$ cat src/rtl/led_frame_scheduler.sv
// rtl/led_frame_scheduler.sv - double-buffered 2x(8x8) LED frame store and scan scheduler
// Optional PWM dimming is enabled by defining LED_PWM_EN, which adds the brightness port.
module led_frame_scheduler #(
  parameter int DWELL_CYCLES = 16384,
  parameter int BLANK_CYCLES = 4
) (
  input  logic       clk,
  input  logic       reset,
  input  logic       wr_valid,
  input  logic [3:0] wr_addr,
  input  logic [7:0] wr_data,
  input  logic       commit,
`ifdef LED_PWM_EN
  input  logic [3:0] brightness,
`endif
  output logic       commit_pending,
  output logic       frame_sync,
  output logic [7:0] row,
  output logic [7:0] colx,
  output logic [7:0] coly
);

  localparam int CW = $clog2(DWELL_CYCLES);
  localparam logic [CW-1:0] CNT_LAST  = CW'(DWELL_CYCLES - 1);
  localparam logic [CW-1:0] CNT_BLANK = CW'(BLANK_CYCLES);

  logic [CW-1:0] cnt_q, cnt_d;
  logic [3:0]    slot_q, slot_d;
  logic          commit_pending_q, commit_pending_d;
  logic          frame_sync_q, frame_sync_d;
  logic [7:0]    row_q, row_d;
  logic [7:0]    colx_q, colx_d;
  logic [7:0]    coly_q, coly_d;
  logic [7:0]    shadow_q [16];
  logic [7:0]    shadow_d [16];
  logic [7:0]    active_q [16];
  logic [7:0]    active_d [16];

  logic          boundary;
  logic          on;
  logic [2:0]    col;

`ifdef LED_PWM_EN
  logic [3:0]    bright_q, bright_d;
  logic [31:0]   on_len;
`endif

  always_comb begin
    cnt_d            = cnt_q;
    slot_d           = slot_q;
    shadow_d         = shadow_q;
    active_d         = active_q;
    commit_pending_d = commit_pending_q;
    boundary         = (slot_q == 4'hf) && (cnt_q == CNT_LAST);

    if (cnt_q == CNT_LAST) begin
      cnt_d  = '0;
      slot_d = slot_q + 4'd1;
    end else begin
      cnt_d  = cnt_q + CW'(1);
    end

    // Registered from the next-state counters so the pulse coincides with the boundary cycle.
    frame_sync_d = (slot_d == 4'hf) && (cnt_d == CNT_LAST);

    if (wr_valid) begin
      shadow_d[wr_addr] = wr_data;
    end

    // The copy uses the registered shadow, so a same-cycle write waits for the next commit.
    if (boundary && commit_pending_q) begin
      active_d         = shadow_q;
      commit_pending_d = 1'b0;
    end else if (commit && !commit_pending_q) begin
      commit_pending_d = 1'b1;
    end
  end

  always_comb begin
    on = (cnt_q >= CNT_BLANK);
`ifdef LED_PWM_EN
    bright_d = (cnt_q == '0) ? brightness : bright_q;
    on_len   = (32'(DWELL_CYCLES - BLANK_CYCLES) * (32'(bright_q) + 32'd1)) >> 4;
    on       = on && (32'(cnt_q) < (32'(BLANK_CYCLES) + on_len));
`endif
    col    = slot_q[3:1];
    row_d  = on ? active_q[{slot_q[0], col}] : 8'h00;
    colx_d = (on && !slot_q[0]) ? (8'h01 << col) : 8'h00;
    coly_d = (on &&  slot_q[0]) ? (8'h01 << col) : 8'h00;
  end

  always_ff @(posedge clk) begin
    if (!reset) begin
      cnt_q            <= '0;
      slot_q           <= 4'd0;
      commit_pending_q <= 1'b0;
      frame_sync_q     <= 1'b0;
      row_q            <= 8'h00;
      colx_q           <= 8'h00;
      coly_q           <= 8'h00;
      for (int i = 0; i < 16; i++) begin
        shadow_q[i] <= 8'h00;
        active_q[i] <= 8'h00;
      end
    end else begin
      cnt_q            <= cnt_d;
      slot_q           <= slot_d;
      commit_pending_q <= commit_pending_d;
      frame_sync_q     <= frame_sync_d;
      row_q            <= row_d;
      colx_q           <= colx_d;
      coly_q           <= coly_d;
      shadow_q         <= shadow_d;
      active_q         <= active_d;
    end
  end

`ifdef LED_PWM_EN
  always_ff @(posedge clk) begin
    if (!reset) begin
      bright_q <= 4'd0;
    end else begin
      bright_q <= bright_d;
    end
  end
`endif

  assign commit_pending = commit_pending_q;
  assign frame_sync     = frame_sync_q;
  assign row            = row_q;
  assign colx           = colx_q;
  assign coly           = coly_q;

endmodule

$ cat config.mk
export PLATFORM = asap7
export DESIGN_NAME = led_frame_scheduler
export DESIGN_NICKNAME = d
export VERILOG_FILES = /design/src/rtl/led_frame_scheduler.sv
export SDC_FILE = /design/constraint.sdc
export NUM_CORES = 1
export LEC_CHECK = 0
export BUFFER_PORTS_ARGS = -buffer_cell BUFx2_ASAP7_75t_R
export CAP_MARGIN = 25
export CORE_UTILIZATION = 25
export CORNER = TC
export DETAILED_ROUTE_END_ITERATION = 7
export PLACE_DENSITY = 0.39
export SYNTH_ARGS = -nofsm -noshare
export SYNTH_HDL_FRONTEND = slang
export SYNTH_SLANG_ARGS = --single-unit
$ cat constraint.sdc
# times in ps, capacitances in fF
create_clock -name clk -period 930 [get_ports clk]
set_input_delay 46.5 -clock clk [delete_from_list [all_inputs] [get_ports clk]]
set_output_delay 46.5 -clock clk [all_outputs]
set_load 3 [all_outputs]
$ cat asap7_excerpts/config.mk
# Some lines of asap7/config.mk
# A value set with ?= is a default, which the design's own settings replace.
export DONT_USE_CELLS          = *x1p*_ASAP7* *xp*_ASAP7*
export DONT_USE_CELLS          += SDF* ICG*
export IO_PLACER_H             ?= M4
export IO_PLACER_V             ?= M5
export PLACE_DENSITY ?= 0.60
export MIN_ROUTING_LAYER       ?= M2
export MIN_CLK_ROUTING_LAYER   ?= M4
export MAX_ROUTING_LAYER       ?= M7
$ cat asap7_excerpts/tech.lef
# Some lines of asap7/lef/asap7_tech_1x_201209.lef
LAYER M1
  TYPE ROUTING ;
  DIRECTION VERTICAL ;
  PITCH 0.036 ;
  WIDTH 0.018 ;
END M1
LAYER M2
  TYPE ROUTING ;
  DIRECTION HORIZONTAL ;
  WIDTH 0.018 ;
  PITCH 0.045 0.036 ;
END M2
LAYER M3
  TYPE ROUTING ;
  DIRECTION VERTICAL ;
  PITCH 0.036 ;
  WIDTH 0.018 ;
END M3
LAYER M4
  TYPE ROUTING ;
  DIRECTION HORIZONTAL ;
  PITCH 0.048 ;
  WIDTH 0.024 ;
END M4
LAYER M5
  TYPE ROUTING ;
  DIRECTION VERTICAL ;
  PITCH 0.048 ;
  WIDTH 0.024 ;
END M5
LAYER M6
  TYPE ROUTING ;
  DIRECTION HORIZONTAL ;
  PITCH 0.064 ;
  WIDTH 0.032 ;
END M6
LAYER M7
  TYPE ROUTING ;
  DIRECTION VERTICAL ;
  PITCH 0.064 ;
  WIDTH 0.032 ;
  TYPE ROUTING ;
  DIRECTION VERTICAL ;
END M7
# Some lines of asap7/lef/asap7sc7p5t_28_R_1x_220121a.lef
SITE asap7sc7p5t
  CLASS CORE ;
  SIZE 0.054 BY 0.270 ;
END asap7sc7p5t
$ cat asap7_excerpts/setRC.tcl
# Some lines of asap7/setRC.tcl
# kohm/um and fF/um, for estimates until the routed wires are extracted.
set_layer_rc -layer M2 -resistance 4.62311E-02 -capacitance 1.84542E-01
set_layer_rc -layer M3 -resistance 3.63251E-02 -capacitance 1.53955E-01
set_layer_rc -layer M4 -resistance 2.03083E-02 -capacitance 1.89434E-01
set_layer_rc -layer M5 -resistance 1.93005E-02 -capacitance 1.71593E-01
set_layer_rc -layer M6 -resistance 1.18619E-02 -capacitance 1.76146E-01
set_layer_rc -layer M7 -resistance 1.25311E-02 -capacitance 1.47030E-01
set_wire_rc -signal -resistance 3.23151E-02 -capacitance 1.73323E-01
set_wire_rc -clock -resistance 5.13971E-02 -capacitance 1.44549E-01
$ cat asap7_excerpts/cells.lib
/* Excerpt of the cell library that the flow read, with its values unchanged. Cells: for some kinds
   of gate, the type with the most total area after synthesis (run 1). Some cells of the worst setup
   path after synthesis (run 1) are included. Some of that path's arcs have their delay table, with
   only the index points near the path's slews and loads. Of an arc's conditions, only those that
   set its delay on the path are kept. All files have the units and conditions of the first. Other
   cells, attributes and tables are omitted. */
/* asap7/lib/NLDM/asap7sc7p5t_INVBUF_RVT_TT_nldm_220122.lib.gz */
library (asap7sc7p5t_INVBUF_RVT_TT_nldm_211120) {
  delay_model : table_lookup;
  capacitive_load_unit (1,ff);
  leakage_power_unit : "1pW";
  time_unit : "1ps";
  voltage_unit : "1V";
  nom_temperature : 25;
  nom_voltage : 0.7;
  operating_conditions (PVT_0P7V_25C) {
    process : 1;
    temperature : 25;
    voltage : 0.7;
  }
  lu_table_template (delay_template_7x7_x1) {
    variable_1 : input_net_transition;
    variable_2 : total_output_net_capacitance;
  }
  cell (BUFx3_ASAP7_75t_R) {
    area : 0.08748;
    pin (Y) {
      direction : output;
      function : "A";
      timing () {
        related_pin : "A";
        timing_sense : positive_unate;
        timing_type : combinational;
        cell_fall (delay_template_7x7_x1) {
          index_1 ("5, 10, 20");
          index_2 ("2.88, 5.76, 11.52");
          values ( \
            "18.8667, 22.6254, 29.2754", \
            "20.5664, 24.3236, 30.9962", \
            "24.2364, 27.9728, 34.4761" \
          );
        }
      }
    }
    pin (A) {
      direction : input;
      capacitance : 0.62959;
    }
  }
  cell (BUFx6f_ASAP7_75t_R) {
    area : 0.1458;
    pin (Y) {
      direction : output;
      function : "A";
      timing () {
        related_pin : "A";
        timing_sense : positive_unate;
        timing_type : combinational;
        cell_fall (delay_template_7x7_x1) {
          index_1 ("10, 20, 40");
          index_2 ("2.88, 5.76, 11.52");
          values ( \
            "17.6858, 19.9362, 23.7036", \
            "21.2604, 23.4789, 27.2467", \
            "27.2737, 29.6023, 33.501" \
          );
        }
      }
    }
    pin (A) {
      direction : input;
      capacitance : 1.20287;
    }
  }
  cell (INVx1_ASAP7_75t_R) {
    area : 0.04374;
    leakage_power () {
      value : 51.1588;
    }
    pin (Y) {
      direction : output;
      function : "!A";
    }
    pin (A) {
      direction : input;
      capacitance : 0.619928;
    }
  }
}
/* asap7/lib/NLDM/asap7sc7p5t_OA_RVT_TT_nldm_211120.lib.gz */
library (asap7sc7p5t_OA_RVT_TT_nldm_211120) {
  lu_table_template (delay_template_7x7_x1) {
    variable_1 : input_net_transition;
    variable_2 : total_output_net_capacitance;
  }
  cell (OA211x2_ASAP7_75t_R) {
    area : 0.11664;
    leakage_power () {
      value : 158.446;
    }
    pin (Y) {
      direction : output;
      function : "(A1 * B * C) + (A2 * B * C)";
      timing () {
        related_pin : "B";
        timing_sense : positive_unate;
        timing_type : combinational;
        when : "(A1 * !A2 * C)";
        cell_rise (delay_template_7x7_x1) {
          index_1 ("10, 20");
          index_2 ("1.44, 2.88");
          values ( \
            "28.1596, 32.3016", \
            "30.5514, 34.6914" \
          );
        }
      }
    }
    pin (A1) {
      direction : input;
      capacitance : 0.488092;
    }
    pin (A2) {
      direction : input;
      capacitance : 0.516908;
    }
    pin (B) {
      direction : input;
      capacitance : 0.393812;
    }
    pin (C) {
      direction : input;
      capacitance : 0.404454;
    }
  }
}
/* asap7/lib/NLDM/asap7sc7p5t_SEQ_RVT_TT_nldm_220123.lib */
library (asap7sc7p5t_SEQ_RVT_TT_nldm_220123) {
  lu_table_template (delay_template_7x7) {
    variable_1 : input_net_transition;
    variable_2 : total_output_net_capacitance;
  }
  cell (DFFHQNx1_ASAP7_75t_R) {
    area : 0.2916;
    leakage_power () {
      value : 229.737;
    }
    pin (QN) {
      direction : output;
      function : "IQN";
      timing () {
        related_pin : "CLK";
        timing_sense : non_unate;
        timing_type : rising_edge;
        cell_fall (delay_template_7x7) {
          index_1 ("5, 10, 20");
          index_2 ("2.88, 5.76");
          values ( \
            "58.9449, 71.3712", \
            "60.6831, 73.1098", \
            "63.9543, 76.3841" \
          );
        }
      }
    }
    pin (CLK) {
      direction : input;
      capacitance : 0.474736;
    }
    pin (D) {
      direction : input;
      capacitance : 0.558822;
    }
    ff (IQN,IQNN) {
      clocked_on : "CLK";
      next_state : "!D";
    }
  }
}
/* asap7/lib/NLDM/asap7sc7p5t_SIMPLE_RVT_TT_nldm_211120.lib.gz */
library (asap7sc7p5t_SIMPLE_RVT_TT_nldm_211120) {
  lu_table_template (delay_template_7x7_x1) {
    variable_1 : input_net_transition;
    variable_2 : total_output_net_capacitance;
  }
  cell (NAND2x1_ASAP7_75t_R) {
    area : 0.08748;
    leakage_power () {
      value : 91.2355;
    }
    pin (Y) {
      direction : output;
      function : "(!A) + (!B)";
      timing () {
        related_pin : "B";
        timing_sense : negative_unate;
        timing_type : combinational;
        cell_rise (delay_template_7x7_x1) {
          index_1 ("10, 20, 40");
          index_2 ("0.72, 1.44");
          values ( \
            "10.162, 13.1686", \
            "13.3084, 16.7799", \
            "17.7759, 22.5123" \
          );
        }
      }
    }
    pin (A) {
      direction : input;
      capacitance : 0.990183;
    }
    pin (B) {
      direction : input;
      capacitance : 0.990331;
    }
  }
  cell (OR4x1_ASAP7_75t_R) {
    area : 0.10206;
    pin (Y) {
      direction : output;
      function : "(A) + (B) + (C) + (D)";
      timing () {
        related_pin : "B";
        timing_sense : positive_unate;
        timing_type : combinational;
        cell_fall (delay_template_7x7_x1) {
          index_1 ("10, 20, 40");
          index_2 ("0.72, 1.44, 2.88");
          values ( \
            "35.3552, 39.434, 46.0291", \
            "37.5363, 41.6042, 48.1986", \
            "42.1769, 46.2311, 52.866" \
          );
        }
      }
      timing () {
        related_pin : "C";
        timing_sense : positive_unate;
        timing_type : combinational;
        cell_fall (delay_template_7x7_x1) {
          index_1 ("5, 10, 20");
          index_2 ("0.72, 1.44, 2.88");
          values ( \
            "35.9731, 40.037, 46.6531", \
            "37.0221, 41.0928, 47.6996", \
            "39.0437, 43.1296, 49.7185" \
          );
        }
      }
    }
    pin (A) {
      direction : input;
      capacitance : 0.596175;
    }
    pin (B) {
      direction : input;
      capacitance : 0.551855;
    }
    pin (C) {
      direction : input;
      capacitance : 0.547777;
    }
    pin (D) {
      direction : input;
      capacitance : 0.567232;
    }
  }
}
# After elaboration in Yosys (flattened, before gate mapping)
# Cells that the tools add are included.
# word_totals
mem_count	0
mem_bits_rw	0
rom_bits	0
inputBits	16
output_inout_bits	26
reg_bits	300
latch_bits	0
# classes
shift	1
n_reduce_logical	13
n_eq_ne	4
div_mod_pow	0
add_sub_neg	2
order_cmp	4
n_mul	0
n_bitwise	3
n_mux	8
# ops
cell	count
$bwmux W128	1
$bmux W8 S4	1
$demux W8 S4	1
$eq A14 B14 Y1 const B	2
$mux W8	3
$add A14 B1 Y14 const B	1
$ge A14 B3 Y1 const B	1
$mux W14	1
$ge A5 B5 Y1 const B	2
$not A4 Y5	2
$eq A4 B4 Y1 const B	2
$shl A1 B3 Y8 const A	1
$logic_and A1 B1 Y1	7
$reduce_and A2 Y1	3
$lt A5 B1 Y1 const B	1
$add A4 B1 Y4 const B	1
$mux W4	1
$logic_not A1 Y1	2
$reduce_or A2 Y1	1
$not A1 Y1	1

# Depth between registers and ports, before layout
# Gate-level depths: netlist (run 1).
# logic_depth
depth_word	6
ltp_mapped	9
depth_no_buf	5

# Least setup slack after synthesis (run 1)
# No wires, ideal clock.
# synth_timing
kind	reg2reg
start	register cnt_q[3]
end	register active_q[110] (netlist bit)
setup_ps	20.1
n_path_buf	4
stages_incl_launch_ff	10
arrival_ps	339.8
required_time_ps	909.9
path_slack_ps	570.1
cell_sequence	DFFHQNx1 > OR5x1 > OR4x1 > BUFx3 > OR4x1 > BUFx6f > BUFx12f > BUFx12f > NAND2x1 > OA211x2
# synth_between
elab_chain_len	3
# synth_lines
element	line_no	rtl
from (decl)	27	logic [CW-1:0] cnt_q, cnt_d;
from (signal assigned)	106	cnt_q <= cnt_d;
$eq A14 B14 Y1	54	boundary = (slot_q == 4'hf) && (cnt_q == CNT_LAST);
$logic_and A1 B1 Y1	54	
$logic_and A1 B1 Y1	71	if (boundary && commit_pending_q) begin
to (signal assigned)	114	active_q <= active_d;
to (decl)	36	logic [7:0] active_q [16];
# Every way passes these cells.
# A chain may end at the register's enable or synchronous reset.

# Worst setup path in the final report (run 1)
# layout_timing
start	register cnt_q[3]
end	register active_q[42] (netlist bit)
# The elaborated chain is that of the path after synthesis.

# The excerpt's cells in the synthesized netlist (run 1)
# synth_cell_usage
cell	count	area_um2
DFFHQNx1	300	87.480
OA211x2	288	33.592
NAND2x1	271	23.707
INVx1	201	8.792
OR4x1	12	1.225
BUFx3	11	0.962
BUFx6f	6	0.875
other types (22)	326	31.916
total	1415	188.549

# Slew, load and delay along the worst setup path after synthesis (run 1)
# No wires, ideal clock.
# synth_launch
kind	reg2reg
launch_clock_arrival_ps	0.0
# synth_path_arcs
cell	pins	edges	in_slew_ps	output_load_fF	cell_delay_ps
DFFHQNx1	CLK -> QN	rise -> fall	0.0	2.94	57.4
OR5x1	D -> Y	fall -> fall	35.3	4.13	67.5
OR4x1	B -> Y	fall -> fall	39.7	0.63	41.6
BUFx3	A -> Y	fall -> fall	13.7	5.29	25.1
OR4x1	C -> Y	fall -> fall	16.5	1.20	41.1
BUFx6f	A -> Y	fall -> fall	17.9	5.71	22.7
BUFx12f	A -> Y	fall -> fall	11.3	23.41	25.0
BUFx12f	A -> Y	fall -> fall	19.7	9.90	23.2
NAND2x1	B -> Y	fall -> rise	11.3	0.39	9.2
OA211x2	B -> Y	rise -> rise	15.7	0.56	27.0
# synth_capture
arrival_ps	339.8
required_time_ps	909.9
path_slack_ps	570.1

==> reports/metrics.cfg, run 1 <==
[placed_design]
preCtsSetupSlack_ps = 445.8
dp_hpwl_mm = 2.464
place_congestion = 0.5217
port-buffer-count = 41

[detailed_routing]
firstDrtPassIters = 4
drt_iter0_drc = 334
drc = 0
num_vias = 11810
ant_nets = 0
via_per_inst = 7.281
wl_per_cell_um = 2.622
routed_wirelength_mm = 4.253

[timing]
setup_viol = 0
setup_tns_ps = 0
slew_viol_final = 44
post-route-period-util_pct = 59.95
final_hold_viol_count = 0
slew_headroom_pct = -17.07
tightestPinTransition_ps = 374.6
fmax_mhz = 1794
worst_slack_ps = 372.5
min_period_ps = 557.5
finClkSkew_ps = 8.567
hold_ws_ps = 7.992
rsz0062_at_grt = false

[cts]
root_buffer = BUFx8
path_clk_slew_ps = 17
worstSkewPairLatency_ps = 89
cts_inserted_buffers = 19
cts_tree = built
cts-htree-levels = 1
postCtsSetupBuffers = 0
clockBufferDepth = 3
cts.sinks = 300
cts-resized-gates = 0
cts_hold_buffers = 1

[worst_setup_path]
cp_data_required_time_ps = 1006
worstRegToRegCells = 5
worstReg2RegEnd = active_q[42]
start_kind = flip-flop
startpoint = cnt_q[3]
critPathCapture = active_q[42]
crit_fanout = 114
crit_arrival_ps = 634
endpoint_kind = flip-flop
r2r_slack_ps = 372
critical_path_class = reg2reg
r2r-start = cnt_q[3]

[layout]
antenna_cells = 0
layout-drive-gt1-share_pct = 31.04
areaGrowthSynthToFinish_pct = 3.573
fillerInstances = 3231
nNetsFinal = 1374

[power_and_ir_drop]
irDropWorstVdd_uv = 2510
p_leak_nw = 189.2
power_density_nw_per_um2 = 3661
total_power_mw = 0.7150

[grt]
grt_max_degree = 117
grt_pass1_vias = 10330
gr-total-overflow = 0
grt_pass1_wl_mm = 6.247
grt_usage_pct = 5.791

[die]
row_count = 101
dieArea_um2 = 868.0
core_um2 = 748.1
fp.dieW_um = 29.46
initial_utilization_pct = 25.20
ios = 42
fp.dieH_um = 29.46

[logic_synthesis]
syn_area_um2 = 188.5
synth_seq_cells = 300
yosys_warnings = 1
syn_nets = 1431
syn-instance-count = 1415
syn_avg_cell_area_um2 = 0.1333
synth_seq_area_share_pct = 46.40
yosys.cell_types.count = 29

[run]
drv_cap = 0

[run_status]
violations = slew limit
outcome = finished with violations

[min_path]
hp-class = in2reg

==> synthesized netlist by cell type <==
library cell / n / area share [%]
XNOR2x2: 2 / 0.17
AO22x1: 7 / 0.49
BUFx4f: 1 / 0.062
OA21x2: 15 / 0.81
BUFx4: 1 / 0.054
OAI21x1: 20 / 1.2
AND5x1: 2 / 0.12
BUFx3: 11 / 0.51
OR3x1: 28 / 1.3
XOR2x2: 4 / 0.34
BUFx6f: 6 / 0.46
DFFHQNx1: 300 / 46
AND2x2: 23 / 1.1
OAI22x1: 15 / 1.2
NAND2x1: 271 / 13
AO222x2: 1 / 0.093
AO221x1: 1 / 0.077
AO21x1: 48 / 2.2
AO32x1: 1 / 0.062
INVx1: 201 / 4.7
BUFx12f: 11 / 1.5
OR5x1: 4 / 0.25
NOR2x1: 5 / 0.23
BUFx2: 98 / 3.8
OA211x2: 288 / 18
OR2x2: 7 / 0.32
AND4x1: 6 / 0.32
OR4x1: 12 / 0.65
AND3x1: 26 / 1.2
==> worst min-delay path by stage <==
| stage | from | end | slack, ps | cells after the start |
|---|---|---|---|---|
| 2_1_floorplan | reset | slot_q[2] | 50 | 1 |
| 3_3_place_gp | cnt_q[12] | cnt_q[12] | 70 | 2 |
| 3_5_place_dp | cnt_q[12] | cnt_q[12] | 70 | 2 |
| 4_1_cts | commit | commit_pending | 4 | 3 |
| 5_1_grt | commit | commit_pending | 3 | 3 |
| 6_report | commit | commit_pending | 8 | 3 |
==> flip-flops by register name, indices dropped and copies added, names as in the netlist <==
signal and cells:
shadow_q 128, cnt_q 14, colx 8, coly 8, slot_q 4, active_q 128
row 8, commit_pending 1, frame_sync 1
==> through the flow <==
step / cell area (um^2) / cells / utilization [%]
finish: 195.3 / 1622 / 26.11
global route: 195.3 / 1622 / 26.11
CTS: 195.3 / 1622 / 26.11
detailed placement: 187.7 / 1589 / 25.09
global placement: 187.7 / 1589 / 25.09
floorplan: 188.5 / 1415 / -
==> final cells by class <==
class                   instances  area, um^2  share of cell area, %
inverters                     201       8.792                  4.502
clock inverters                 1      0.4082                 0.2090
multi-input cells             786       80.19                  41.06
repair buffers                 50       3.849                  1.971
clock buffers                  31       7.144                  3.658
flip-flops and latches        300       87.52                  44.82
well taps                     253       7.377                  3.778
==> layout by cell type, fill, tap and decap left out <==
cell type / Yosys / final
DFFHQNx1: 300 / 297
OA211x2: 288 / 288
NAND2x1: 271 / 271
INVx1: 201 / 201
AO21x1: 48 / 48
BUFx2: 98 / 45
OR3x1: 28 / 28
AND3x1: 26 / 26
AND2x2: 23 / 23
OAI21x1: 20 / 20
BUFx16f: 0 / 16
OAI22x1: 15 / 15
OA21x2: 15 / 15
OR4x1: 12 / 12
OR2x2: 7 / 7
AO22x1: 7 / 7
BUFx3: 11 / 7
AND4x1: 6 / 6
NOR2x1: 5 / 5
BUFx4f: 1 / 5
OR5x1: 4 / 4
XOR2x2: 4 / 4
BUFx8: 0 / 3
BUFx10: 0 / 3
DFFHQNx2: 0 / 3
AND5x1: 2 / 2
XNOR2x2: 2 / 2
AO221x1: 1 / 1
AO222x2: 1 / 1
AO32x1: 1 / 1
CKINVDCx9p33: 0 / 1
BUFx4: 1 / 1
BUFx6f: 6 / 1
==> cell families (layout without fill, tap and decap cells) <==
| family | count (synthesis) | after routing | synth area share [%] |
|---|---|---|---|
| AOI/OAI and AO/OA | 396 | 396 | 23.97 |
| xor gates and xnor gates | 6 | 6 | 0.5104 |
| buffers and inverters | 329 | 283 | 11.07 |
| DFF | 300 | 300 | 46.40 |
| and+or+nand+nor | 384 | 384 | 18.05 |
==> worst max-delay path: stages (launching register included) <==
cell and delay (ps):
DFFHQNx1 65, OR5x1 71, OR4x1 67, OR4x1 82, BUFx6f 51, OA211x2 93
==> routing by layer <==
| layer | wire length, um | vias to the layer above | global-route usage (%) | share of wire, % |
|---|---|---|---|---|
| M1 | - | 4632 | - | - |
| M2 | 1967 | 6731 | 14.81 | 46 |
| M3 | 1989 | 397 | 11.32 | 47 |
| M4 | 228 | 50 | 1.194 | 5.4 |
| M5 | 66 | 0 | 0.8643 | 1.6 |
| M6 | 0 | 0 | 0 | 0 |
| M7 | 0 | - | 0 | 0 |
==> where the power goes <==
| group | switching, mW | leakage (nW) | total, mW | internal, mW |
|---|---|---|---|---|
| logic | 0.0169 | 112 | 0.0262 | 0.00927 |
| registers | 0.00257 | 65.9 | 0.391 | 0.388 |
| clock network | 0.140 | 11.0 | 0.298 | 0.158 |
Power figures use the tool's default switching activity.
==> inputs of run 2 (changes only) <==
Settings changed: PLACE_DENSITY 0.39 to 0.41.
Clock period 930 ps to 508 ps, I/O delays scaled along.
==> reports/metrics.cfg, run 2 (same netlist as run 1, synthesis figures left out) <==
[worst_setup_path]
crit_arrival_ps = 516  ; -118 ps
start_kind = flip-flop
crit_fanout = 62  ; -46%
worstRegToRegCells = 7  ; +2
critPathCapture = active_q[108]
path_delay_family = simple AND/OR/NAND/NOR gates
cp_cell_sequence = OR5x1 -> OR4x1 -> OR4x1 -> BUFx6f -> BUFx6f -> NAND2x1 -> OA211x2
critical_path_class = reg2reg
slowest_stage = OR5x1
worstReg2RegEnd = active_q[108]
cp_data_required_time_ps = 579  ; -427 ps
critPathMaxStageDelay_ps = 70  ; -22 ps
startpoint = cnt_q[3]
cp.depth = 7  ; +2
r2r_slack_ps = 63  ; -310 ps
r2r-start = cnt_q[3]
endpoint_kind = flip-flop
cp_num_buf_inv = 2  ; +1

[layout]
areaGrowthSynthToFinish_pct = 4.485
final_common_cell = DFFHQNx1
layout_common_cells = DFFHQNx1 (297), OA211x2 (288), NAND2x1 (271), INVx1 (201), BUFx2 (51)
largest_registers = active_q (128), shadow_q (128), cnt_q (14)
nNetsFinal = 1391  ; +1.2%
layout-drive-gt1-share_pct = 31.94  ; +0.89 points
antenna_cells = 0  ; unchanged
final_core_util_pct = 26.34  ; +0.23 points

[die]
ios = 42  ; unchanged
initial_utilization_pct = 25.20  ; unchanged
core_um2 = 748.1  ; unchanged
fp.dieW_um = 29.46  ; unchanged
row_count = 101  ; unchanged
dieArea_um2 = 868.0  ; unchanged
fp.dieH_um = 29.46  ; unchanged

[timing]
slew_headroom_pct = 42.96  ; +60 points
setup_tns_ps = 0  ; unchanged
min_period_ps = 445.4  ; -112.2 ps
worst_slack_ps = 62.63  ; -309.8 ps
post-route-period-util_pct = 87.67  ; +28 points
tightestPinTransition_ps = 182.5  ; -192.1 ps
fmax_mhz = 2245  ; +25%
finClkSkew_ps = 8.788  ; +0.2203 ps
final_hold_viol_count = 0  ; unchanged
setup_viol = 0  ; unchanged
slew_viol_final = 0  ; -100%
rsz0062_at_grt = false

[detailed_routing]
drt_iter0_drc = 290  ; -13%
drc = 0  ; unchanged
via_per_inst = 7.225  ; -0.77%
ant_nets = 0  ; unchanged
wl_per_cell_um = 2.556  ; -2.5%
routed_wirelength_mm = 4.192  ; -1.4%
num_vias = 11850  ; +0.33%
firstDrtPassIters = 4  ; unchanged

[run_status]
outcome = completed

[cts]
cts_hold_buffers = 6  ; +5
postCtsSetupBuffers = 0  ; unchanged
cts_tree = built
cts_inserted_buffers = 19  ; unchanged
worstSkewPairLatency_ps = 91  ; about the same
cts-resized-gates = 0  ; unchanged
cts-htree-levels = 1  ; unchanged
path_clk_slew_ps = 16  ; about the same
root_buffer = BUFx8
clockBufferDepth = 3  ; unchanged
cts.sinks = 300  ; unchanged

[grt]
grt_pass1_wl_mm = 6.184  ; -1.0%
grt_usage_pct = 5.684  ; -0.11 points
grt_max_degree = 100  ; -15%
gr-total-overflow = 0  ; unchanged
grt_pass1_vias = 10410  ; +0.76%

[placed_design]
port-buffer-count = 41  ; unchanged
dp_hpwl_mm = 2.518  ; +2.2%
preCtsSetupSlack_ps = 93.08  ; -352.7 ps
place_congestion = 0.5270  ; +1.0%

[min_path]
hp-class = in2reg

[run]
drv_cap = 0  ; unchanged

[power_and_ir_drop]
p_leak_nw = 193.3  ; +2.1%
power_density_nw_per_um2 = 6667  ; +82%
irDropWorstVdd_uv = 4744  ; +89%

==> run 2: changes by cell type in the layout (fill, tap and decap cells not counted) <==
cell          previous run  this run
BUFx10                   3         1
BUFx2                   45        51
BUFx24                   0         1
BUFx3                    7        11
BUFx4f                   5         4
BUFx6f                   1         8
CKINVDCx9p33             1         0
DFFHQNx2                 3         2
DFFHQNx3                 0         1
INVx3                    0         2
INVx5                    0         1
INVx8                    0         1
==> run 2: where the power goes <==
part | internal, mW | total (mW) | switching [mW]
combinational | 0.0180 | 0.0494 | 0.0312
clock | 0.291 | 0.548 | 0.257
sequential | 0.711 | 0.716 | 0.00475
==> run 2: metrics by stage <==
stage          hold slack (ps)  total power, mW  std cells  cell area, um^2
2_1_floorplan            29.03           0.7793       1415            188.5
3_3_place_gp             63.28           0.7889       1600            189.0
3_5_place_dp             62.60           0.7890       1600            189.0
4_1_cts                 0.8109            1.327       1639            196.9
5_1_grt                  1.170            1.346       1640            197.0
6_report                 2.785            1.313       1640            197.0
==> run 2: how the worst min path moves through the flow <==
stage | cells after the start | slack (ps) | endpoint | startpoint
after floorplan | 1 | 29 | slot_q[2] | reset
after global placement | 2 | 63 | commit_pending | commit
after detailed placement | 2 | 63 | commit_pending | commit
after CTS | 2 | 0.8 | shadow_q[74] | wr_data[2]
after global routing | 2 | 1 | shadow_q[92] | wr_data[4]
final | 2 | 3 | shadow_q[74] | wr_data[2]
==> run 2: layout make-up <==
| cell class | instances | area [um^2] |
|---|---|---|
| Timing Repair Buffer | 67 | 5.657 |
| Fill cell | 3280 | 551.1 |
| Inverter | 201 | 8.792 |
| Multi-Input combinational cell | 786 | 80.19 |
| Clock inverter | 4 | 0.3937 |
| Tap cell | 253 | 7.377 |
| Sequential cell | 300 | 87.54 |
| Clock buffer | 29 | 7.057 |
==> run 2: routing by layer <==
metal	part of all wire (%)	track usage [%]	wire, um
M2	47	14.57	1970
M7	0	0	0
M3	47	11.22	1960
M5	1.7	0.9059	71
M4	4.5	0.9458	189
M6	0	0	0
